$ cat config.mk
export PLATFORM = asap7
export DESIGN_NAME = vga_scan_controller
export DESIGN_NICKNAME = d
export VERILOG_FILES = /design/src/rtl/vga_scan_controller.sv
export SDC_FILE = /design/constraint.sdc
export NUM_CORES = 1
export LEC_CHECK = 0
export BUFFER_PORTS_ARGS = -buffer_cell BUFx2_ASAP7_75t_R
export CORE_AREA = 1 1 8.2 8.4
export CORNER = TC
export DETAILED_ROUTE_END_ITERATION = 10
export DIE_AREA = 0 0 9.2 9.4
export GPL_TIMING_DRIVEN = 0
export MAX_ROUTING_LAYER = M5
export PLACE_DENSITY_LB_ADDON = 0.12
export SLEW_MARGIN = 20
export SYNTH_ARGS = -nofsm -noshare
export SYNTH_HDL_FRONTEND = slang
export SYNTH_SLANG_ARGS = --single-unit
$ cat constraint.sdc
# times in ps, capacitances in fF
create_clock -name clock -period 880 [get_ports clock]
set_clock_uncertainty 5 [all_clocks]
set_input_delay 44 -clock clock [delete_from_list [all_inputs] [get_ports clock]]
set_output_delay 44 -clock clock [all_outputs]
set_load 0.5 [all_outputs]
$ cat src/rtl/vga_scan_controller.sv
// Frame-level sequencer for 640x480@60 VGA scanning.
// Releases the horizontal counter, counts lines from its count, produces
// vsync, video enable and frame-start, and runs a one-line-ahead prefetch
// handshake with the sprite line fetcher. A late fetch blanks only its line.
module vga_scan_controller (
  input  logic       clock,
  input  logic       reset,
  input  logic       enable,
  input  logic [9:0] h_count,
  input  logic       fetch_ack,
  output logic       hsync_rst_n,
  output logic       vsync,
  output logic       video_en,
  output logic       fetch_req,
  output logic [8:0] fetch_line,
  output logic       frame_start,
  output logic [9:0] v_count,
  output logic [7:0] underflow_cnt,
  output logic       busy
);

  localparam logic [9:0] H_LAST      = 10'd799;
  localparam logic [9:0] H_ACT_FIRST = 10'd144;
  localparam logic [9:0] H_ACT_LAST  = 10'd783;
  localparam logic [9:0] H_PREFETCH  = 10'd784;
  localparam logic [9:0] H_DEADLINE  = 10'd143;
  localparam logic [9:0] V_LAST      = 10'd524;
  localparam logic [9:0] V_ACT_FIRST = 10'd35;
  localparam logic [9:0] V_ACT_LAST  = 10'd514;
  localparam logic [9:0] V_PRE_FIRST = 10'd34;
  localparam logic [9:0] V_PRE_LAST  = 10'd513;

  typedef enum logic {IDLE, RUN} state_t;

  state_t     state_q, state_d;
  logic       hsyncRstN_q, hsyncRstN_d;
  logic       vsync_q, vsync_d;
  logic       videoEn_q, videoEn_d;
  logic       fetchReq_q, fetchReq_d;
  logic [8:0] fetchLine_q, fetchLine_d;
  logic       frameStart_q, frameStart_d;
  logic [9:0] vCount_q, vCount_d;
  logic [7:0] underflow_q, underflow_d;
  logic       busy_q, busy_d;
  logic       lineValid_q, lineValid_d;

  logic lineEnd, frameEnd, hActive, vActive, prefetchHit;

  assign lineEnd     = (h_count == H_LAST);
  assign frameEnd    = lineEnd && (vCount_q == V_LAST);
  assign hActive     = (h_count >= H_ACT_FIRST) && (h_count <= H_ACT_LAST);
  assign vActive     = (vCount_q >= V_ACT_FIRST) && (vCount_q <= V_ACT_LAST);
  assign prefetchHit = (h_count == H_PREFETCH) &&
                       (vCount_q >= V_PRE_FIRST) && (vCount_q <= V_PRE_LAST);

  assign hsync_rst_n   = hsyncRstN_q;
  assign vsync         = vsync_q;
  assign video_en      = videoEn_q;
  assign fetch_req     = fetchReq_q;
  assign fetch_line    = fetchLine_q;
  assign frame_start   = frameStart_q;
  assign v_count       = vCount_q;
  assign underflow_cnt = underflow_q;
  assign busy          = busy_q;

  // State and output registers; every output is registered.
  always_ff @(posedge clock) begin
    if (!reset) begin
      state_q      <= IDLE;
      hsyncRstN_q  <= 1'b0;
      vsync_q      <= 1'b1;
      videoEn_q    <= 1'b0;
      fetchReq_q   <= 1'b0;
      fetchLine_q  <= 9'd0;
      frameStart_q <= 1'b0;
      vCount_q     <= 10'd0;
      underflow_q  <= 8'd0;
      busy_q       <= 1'b0;
      lineValid_q  <= 1'b0;
    end else begin
      state_q      <= state_d;
      hsyncRstN_q  <= hsyncRstN_d;
      vsync_q      <= vsync_d;
      videoEn_q    <= videoEn_d;
      fetchReq_q   <= fetchReq_d;
      fetchLine_q  <= fetchLine_d;
      frameStart_q <= frameStart_d;
      vCount_q     <= vCount_d;
      underflow_q  <= underflow_d;
      busy_q       <= busy_d;
      lineValid_q  <= lineValid_d;
    end
  end

  // Next-state: line/frame counting, prefetch handshake and stop at frame end.
  always_comb begin
    state_d      = state_q;
    hsyncRstN_d  = hsyncRstN_q;
    videoEn_d    = 1'b0;
    fetchReq_d   = fetchReq_q;
    fetchLine_d  = fetchLine_q;
    frameStart_d = 1'b0;
    vCount_d     = vCount_q;
    underflow_d  = underflow_q;
    busy_d       = busy_q;
    lineValid_d  = lineValid_q;

    case (state_q)
      IDLE: begin
        hsyncRstN_d = 1'b0;
        busy_d      = 1'b0;
        vCount_d    = 10'd0;
        fetchReq_d  = 1'b0;
        lineValid_d = 1'b0;
        if (enable) begin
          state_d      = RUN;
          hsyncRstN_d  = 1'b1;
          busy_d       = 1'b1;
          frameStart_d = 1'b1;
        end
      end
      RUN: begin
        hsyncRstN_d = 1'b1;
        busy_d      = 1'b1;
        videoEn_d   = hActive && vActive && lineValid_q;
        if (lineEnd) begin
          vCount_d = frameEnd ? 10'd0 : vCount_q + 10'd1;
        end
        if (fetchReq_q && fetch_ack) begin
          fetchReq_d  = 1'b0;
          lineValid_d = 1'b1;
        end else if (fetchReq_q && (h_count == H_DEADLINE)) begin
          fetchReq_d = 1'b0;
          if (underflow_q != 8'hFF) begin
            underflow_d = underflow_q + 8'd1;
          end
        end
        if (prefetchHit) begin
          fetchReq_d  = 1'b1;
          fetchLine_d = 9'(vCount_q - V_PRE_FIRST);
          lineValid_d = 1'b0;
        end
        if (frameEnd) begin
          frameStart_d = 1'b1;
          if (!enable) begin
            state_d     = IDLE;
            hsyncRstN_d = 1'b0;
            busy_d      = 1'b0;
            fetchReq_d  = 1'b0;
            lineValid_d = 1'b0;
          end
        end
      end
      default: state_d = IDLE;
    endcase

    vsync_d = (state_d == RUN) ? (vCount_d > 10'd1) : 1'b1;
  end

endmodule

After elaboration in Yosys (flattened, before gate mapping)
Cells that the tools add are included.
Widths: inputs -> output; s select.
{"block": "totals", "register_bits": 33, "word_cells": 58, "input_bits": 14, "output_inout_bits": 33}
{"block": "op_classes", "n_mux": 19, "magnitude_cmp": 7, "bitwise": 2, "eq_ne": 5, "addsub": 3, "n_reduce_logical": 13}
{"cell": "$eq 10x10->1 const B", "n": 3}
{"cell": "$le 10x10->1 const B", "n": 3}
{"cell": "$ge 10x6->1 const B", "n": 2}
{"cell": "$mux 10", "n": 2}
{"cell": "$pmux 10 s2", "n": 1}
{"cell": "$mux 1", "n": 12}
{"cell": "$add 10x1->10 const B", "n": 1}
{"cell": "$eq 10x8->1 const B", "n": 1}
{"cell": "$ge 10x8->1 const B", "n": 1}
{"cell": "$gt 10x1->1 const B", "n": 1}
{"cell": "$logic_and 1x1->1", "n": 9}
{"cell": "$sub 9x6->9 const B", "n": 1}
{"cell": "$add 8x1->8 const B", "n": 1}
{"cell": "$ne 8x8->1 const B", "n": 1}
{"cell": "$pmux 1 s2", "n": 4}
{"cell": "$reduce_and 2->1", "n": 3}
{"cell": "$reduce_and 4->1", "n": 1}
{"cell": "$not 1->1", "n": 2}

Depth between registers and ports, before layout
Gate-level depths: netlist (run 1).
{"block": "depth", "ltp_word": 8, "depth_mapped": 9, "mapped_depth_nobuf": 6}

Worst setup path before layout (run 1)
No wires, ideal clock.
{"block": "synth_path", "path_kind": "reg2reg", "from": "register vCount_q[3], in the netlist v_count[3]", "to": "register fetchLine_q[8], in the netlist fetch_line[8]", "path_buffers": 3, "t_required_ps": 854.9, "path_stages_with_launch": 10, "path_slack_ps": 583.9, "period_less_slack_ps": 296.1, "arrival_ps": 271.0, "setup_ps": 20.1, "cell_sequence": "DFFHQNx1 > BUFx2 > AND4x2 > NOR2x1 > NOR2x1 > OR5x1 > BUFx6f > BUFx6f > NAND2x1 > OA211x2"}
{"block": "synth_between", "elab_chain_len": 4, "word_cells_on_any_way": 6, "cone_classes": "add/sub: 1; order compare: 2; reduce/logical: 3"}
{"item": "from (decl)", "line_no": "42", "rtl": "logic [9:0] vCount_q, vCount_d;"}
{"item": "from (signal assigned)", "line_no": "88", "rtl": "vCount_q <= vCount_d;"}
{"item": "$ge 10x6->1", "line_no": "54", "rtl": "(vCount_q >= V_PRE_FIRST) && (vCount_q <= V_PRE_LAST);"}
{"item": "$logic_and 1x1->1", "line_no": "53", "rtl": "assign prefetchHit = (h_count == H_PREFETCH) &&"}
{"item": "$logic_and 1x1->1", "line_no": "54"}
{"item": "$reduce_and 2->1 (no source line)"}
{"item": "to (signal assigned)", "line_no": "86", "rtl": "fetchLine_q <= fetchLine_d;"}
{"item": "to (decl)", "line_no": "40", "rtl": "logic [8:0] fetchLine_q, fetchLine_d;"}
Several ways; a longest one is shown, not always the timed one.
A chain may end at the register's enable or synchronous reset.

Worst setup path in the final report (run 1)
Same ends and word-level chain as after synthesis.

==> results of run 1 <==
registers in the layout (all words and copies together) (netlist names):
name and flops:
lineValid_q 1, fetch_req 1, video_en 1, v_count 10, frame_start 1, busy 1, vsync 1, underflow_cnt 8
fetch_line 9
critical path, stage by stage, from the launching register on:
cell,delay [ps]
DFFHQNx1,54
BUFx2,32
AND4x2,34
NOR2x1,24
NOR2x1,14
OR5x1,51
BUFx6f,26
BUFx6f,24
NAND2x1,11
OA211x2,27
worst max-delay path by stage:
| stage | endpoint | slack, ps |
|---|---|---|
| 6_report | fetch_line[8] | 562 |
| 3_5_place_dp | vsync | 561 |
| 3_3_place_gp | vsync | 561 |
| 4_1_cts | fetch_line[8] | 561 |
| 2_1_floorplan | fetch_line[8] | 584 |
| 5_1_grt | fetch_line[4] | 550 |
power groups by stage:
stage	clock network (mW)	logic (mW)	registers, mW
6_report	0.0274	0.00530	0.0445
5_1_grt	0.0290	0.00560	0.0445
4_1_cts	0.0277	0.00534	0.0445
3_5_place_dp	0	0.00533	0.0465
3_3_place_gp	0	0.00533	0.0465
2_1_floorplan	0	0.00290	0.0465
layout by cell type (no fill, tap or decap), types with 4 or more instances in the layout:
cell,instances
OA21x2,6
AND3x1,16
DFFHQNx1,33
OR4x1,4
AND2x2,11
OA211x2,11
OAI21x1,6
INVx1,43
OR5x1,4
AND4x1,7
AOI21x1,6
OR3x1,8
BUFx2,60
NOR2x1,10
NAND2x1,19
XNOR2x2,11
AO21x1,7
cell families after synthesis:
group	Yosys count	share of synthesized area [%]
AOI/OAI and AO/OA	41	16.8
xor gates and xnor gates	11	6.39
buffers and inverters	54	10.2
DFF	33	34.8
and+or+nand+nor	90	31.7
final cells by class:
class / count / area [um2]
Sequential cell: 33 / 9.62
Buffer: 11 / 0.948
Multi-Input combinational cell: 142 / 15.2
Inverter: 43 / 1.88
Clock inverter: 2 / 0.146
Tap cell: 54 / 1.57
Timing Repair Buffer: 46 / 3.35
Fill cell: 303 / 18.7
Clock buffer: 6 / 0.569
per-layer routing:
layer  track usage (%)  part of all wire, %  up-vias
M7                   -                    0        -
M6                   -                    0        0
M5                1.99                  2.8        0
M4                2.42                  8.2       23
M3                14.2                   46      129
M2                17.7                   43     1071
M1                   -                    -      872
stage by stage:
stage	utilization (%)	setup slack, ps
after floorplan	-	584
after global placement	62.6	561
after detailed placement	62.6	561
after CTS	64.0	561
after global routing	64.0	550
final	64.0	562
==> impl_metrics.toml, run 1 <==
[status]
status = "completed"

[clock_network]
path_clk_slew_ps = 34
cts_setup_buffers = 0
worstSkewPairLatency_ps = 52
ctsHoldBuffers = 0
cts_made_buffers = 5
ctsRootBufferMaster = "BUFx2"
htreeDepth = 2
cts_resized = 0
cts_tree = "done"
numClockSinks = 33
cts.path.max_buffers = 2

[critical_path]
critPathLaunch = "v_count[3]"
worst-setup-path-type = "flop to flop"
r2r-start = "v_count[3]"
rr_endpoint = "fetch_line[8]"
r2r_cells = 9
cp_max_fo = 10
rrSetupSlack_ps = 562
required_ps = 915
startpoint_type = "flop"
crit_arrival_ps = 353
end_kind = "flop"

[timing]
fmaxAchievable_mhz = 3150
fin_setup_tns_ps = 0
period_share_pct = 36.1
period_minus_slack_ps = 318
worst_pin_slew_ps = 66.5
drv_slew = 0
timing_hold_violations_final = 0
rsz0062_at_grt = "no"
setup_viol = 0
max-slew-margin-rel_pct = 79.2
holdWs_ps = 10.9

[placement]
placed_area_um2 = 32.5
post-dp-hpwl_um = 399
gp_congestion = 0.552
place_inst = 329
port_buffers = 46

[logic_synthesis]
ys.flop_type = "DFFHQNx1"
synthDistinctLibCells = 27
syn-mean-instance-area_um2 = 0.121
synth_area_um2 = 27.6
ys_top_cells_by_area = "DFFHQNx1 35%, INVx1 6.8%, XNOR2x2 6.4%, NAND2x1 6.0%, AND3x1 5.1%"
netlist.area_leader.share_pct = 34.8
synth_largest_area_cell = "DFFHQNx1"
ys_seq_area_share_pct = 34.8
yosysMostFrequentCell = "INVx1"
netlist_top_cells_count = "43 x INVx1, 33 x DFFHQNx1, 19 x NAND2x1, 16 x AND3x1"
synthCells = 229
async_reset_ff_share_pct = 0
yosys_register_bits = 33
yosys_warnings = 1
synth_nets = 243

[final_layout]
area_delta_synth_final_pct = 20.4
antenna_cells = 0
layout-drive-gt1-share_pct = 38.5
final_cell_area_um2 = 33.3
final_cells = 337
nNetsFinal = 296

[global_route]
grt_pass1_wl_um = 836
gr-usage-all-layers_pct = 9.70
grt_max_degree = 12
grt_pass1_vias = 1922
gr-total-overflow = 0

[power_and_ir_drop]
power.leakage_nw = 33.3
p_int_uw = 58.1
ir_worst_vdd_uv = 867
switching_share_pct = 24.7
seqPwrFrac_pct = 57.7
clkPwrFrac_pct = 35.5
pwr_density_cell_nw_per_um2 = 2320
power_uw = 77.1
combPwrFrac_pct = 6.9
p_switching_uw = 19.0

[min_path]
hold_depth = 2
holdPathEnd = "busy"
hp-start = "enable"
hp-class = "input port to flop"

[floorplanning]
die_y_um = 9.40
coreArea_um2 = 52.0
row_count = 27
io_pins = 47
initial_utilization_pct = 53.1
die-area_um2 = 86.5
die_x_um = 9.20

[routing]
drtAntennaViolNets = 0
wl_um = 500
drt-initial-drc-count = 8
wl_m3_um = 230
drc_errors = 0
wl_m2_um = 213
avgViaCountPerCell = 6.22
wire_per_inst_um = 1.48
firstDrtPassIters = 2
vias = 2095
m4WireLength_um = 41

[job]
cap_violations = 0
No activity file was read; power rests on OpenSTA's default activity.
==> run 2, diff against run 1 <==
--- a/config.mk
+++ b/config.mk
@@ -5,11 +5,12 @@
 export SDC_FILE = /design/constraint.sdc
 export NUM_CORES = 1
 export LEC_CHECK = 0
+export ABC_AREA = 1
 export BUFFER_PORTS_ARGS = -buffer_cell BUFx2_ASAP7_75t_R
-export CORE_AREA = 1 1 8.2 8.4
+export CORE_AREA = 1 1 9.2 9.4
 export CORNER = TC
 export DETAILED_ROUTE_END_ITERATION = 10
-export DIE_AREA = 0 0 9.2 9.4
+export DIE_AREA = 0 0 10.2 10.4
 export GPL_TIMING_DRIVEN = 0
 export MAX_ROUTING_LAYER = M5
 export PLACE_DENSITY_LB_ADDON = 0.12
==> constraint.sdc (replaced) <==
# times in ps, capacitances in fF
create_clock -name clock -period 320 [get_ports clock]
set_clock_uncertainty 5 [all_clocks]
set_input_delay 16 -clock clock [delete_from_list [all_inputs] [get_ports clock]]
set_output_delay 16 -clock clock [all_outputs]
set_load 0.5 [all_outputs]
==> impl_metrics.toml, run 2 <==
[timing]
holdWs_ps = 5.71
setup_viol = 0
period_share_pct = 95.4
rsz0062_at_grt = "no"
timing_hold_violations_final = 0
period_minus_slack_ps = 305
fin_ws_ps = 14.7
worst_pin_slew_ps = 113
max-slew-margin-rel_pct = 64.8
fmaxAchievable_mhz = 3280
fin_setup_tns_ps = 0
drv_slew = 0

[power_and_ir_drop]
clkPwrFrac_pct = 30.6
power_uw = 211
ir_worst_vdd_uv = 1450
p_switching_uw = 55.6
switching_share_pct = 26.4
p_int_uw = 155
power.leakage_nw = 40.0
pwr_density_cell_nw_per_um2 = 4990
combPwrFrac_pct = 11.6
seqPwrFrac_pct = 57.9

[critical_path]
slowest_stage = "DFFHQNx1"
r2r_cells = 10
worst-setup-path-type = "flop to flop"
path_cells = "NOR2x1, NAND2x2, NOR2x2, NAND2x2, NOR2x2, NAND2x2, NOR2x1, NOR3x1, NOR2x1, NAND2x2"
end_kind = "flop"
required_ps = 354
r2r-start = "v_count[2]"
crit_top_cell = "NAND2x2"
cp_max_fo = 5
startpoint_type = "flop"
rrSetupSlack_ps = 15
cpPeakStageDelay_ps = 80
crit_arrival_ps = 340
rr_endpoint = "vsync"

[placement]
post-place-ws_ps = 15.2
gp_congestion = 0.539
port_buffers = 45
place_inst = 401
placed_area_um2 = 41.3
post-dp-hpwl_um = 507

[final_layout]
final_common_cell = "BUFx2"
layout-drive-gt1-share_pct = 39.3
final_cells = 414
largest_reg_flops = 10
fill_cells = 390
area_delta_synth_final_pct = 16.6
regArea_um2 = 9.62
layout_common_cells = "63 x BUFx2, 43 x INVx1, 33 x DFFHQNx1"
antenna_cells = 0
multiInputGateArea_um2 = 23.1
nNetsFinal = 368
final_util_pct = 64.0
final_cell_area_um2 = 42.3

[global_route]
gr-total-overflow = 0
gr-usage-all-layers_pct = 9.86
grt_pass1_wl_um = 1030
grt_pass1_vias = 2412
grt_max_degree = 12

[logic_synthesis]
yosysMostFrequentCell = "INVx1"
syn-mean-instance-area_um2 = 0.122
netlist.area_leader.share_pct = 26.5
async_reset_ff_share_pct = 0
synthCells = 296
ys_seq_area_share_pct = 26.5
ys.flop_type = "DFFHQNx1"
netlist_top_cells_count = "43 x INVx1, 33 x DFFHQNx1, 30 x NOR2x1, 27 x NAND2x1"
synthDistinctLibCells = 32
yosys_warnings = 1
synth_nets = 310
yosys_register_bits = 33
synth_largest_area_cell = "DFFHQNx1"
ys_top_cells_by_area = "DFFHQNx1 27%, AOI21x1 7.4%, OAI21x1 7.4%, NOR2x1 7.2%, NAND2x1 6.5%"
synth_area_um2 = 36.2

[routing]
drtAntennaViolNets = 0
wire_per_inst_um = 1.46
drt-initial-drc-count = 19
wl_um = 603
avgViaCountPerCell = 5.75
drc_errors = 0
firstDrtPassIters = 4
vias = 2379

[clock_network]
htreeDepth = 2
ctsRootBufferMaster = "BUFx2"
cts_resized = 0
numClockSinks = 33
cts.path.max_buffers = 2
cts_setup_buffers = 0
worstSkewPairLatency_ps = 51
cts_tree = "done"
path_clk_slew_ps = 31
cts_made_buffers = 5

[min_path]
hp-start = "h_count[7]"
holdPathEnd = "video_en"
hold_depth = 3
hp-class = "input port to flop"

[floorplanning]
die_x_um = 10.2
die-area_um2 = 106
initial_utilization_pct = 54.9
row_count = 30
coreArea_um2 = 66.0
die_y_um = 10.4
io_pins = 47

[job]
cap_violations = 0

[status]
status = "completed"
run 2: cell count changes in the layout (fill, tap and decap cells not counted), moves of 6 or more:
cell / before / now
INVx2: 0 / 8
NAND2x1: 19 / 27
OR3x1: 8 / 1
XNOR2x2: 11 / 0
OA211x2: 11 / 1
AND4x1: 7 / 1
XOR2x2: 0 / 12
NAND3x1: 2 / 11
NAND2x2: 0 / 8
NOR2x2: 0 / 14
NOR2x1: 10 / 30
AOI21x1: 6 / 23
AND3x1: 16 / 6
OAI21x1: 6 / 23
run 2: worst max path at each step:
stage,endpoint,depth (start not counted),start
after floorplan,vsync,10,v_count[2]
after global placement,vsync,10,v_count[2]
after detailed placement,vsync,10,v_count[2]
after CTS,vsync,10,v_count[2]
after global routing,vsync,10,v_count[2]
final,vsync,10,v_count[2]
run 2: final cells by class:
cell class	instances	area share, %
plain buffers	11	2.52
clock buffers	7	1.31
inverters	52	5.73
multi-input cells	200	54.7
flip-flops and latches	33	22.8
well taps	60	4.14
repair buffers	51	8.80
run 2: kinds of logic (layout without fill, tap and decap cells):
group | Yosys count | count (layout) | synth area share (%)
AOI/OAI and AO/OA | 62 | 62 | 19.3
DFF | 33 | 33 | 26.5
and+or+nand+nor | 126 | 126 | 39.2
buffers and inverters | 63 | 121 | 9.61
xor gates and xnor gates | 12 | 12 | 5.31
run 2: timing repair:
action	CTS	global route
hold endpoints to repair	4	1
setup endpoints to repair	0	0
hold buffers	5	1
run 2: per-layer routing:
metal  wire length, um  GRT usage, %  vias up
M7                   0             -        -
M6                   0             -        0
M5                  36          3.49        0
M4                  35          2.16       37
M3                 310          15.7       82
M2                 220          15.5     1225
M1                   -             -     1035
run 2: worst max-delay path: cells and delay by family (launching register included):
kind             cells  cell delay, ps
AND/OR/NAND/NOR     10             206
flip-flops           1              80
run 2: power groups by stage:
stage          registers [mW]  clock network (mW)  logic, mW
2_1_floorplan           0.127                   0     0.0162
6_report                0.122              0.0644     0.0244
5_1_grt                 0.122              0.0695     0.0258
3_3_place_gp            0.127                   0     0.0231
3_5_place_dp            0.127                   0     0.0232
4_1_cts                 0.122              0.0665     0.0244
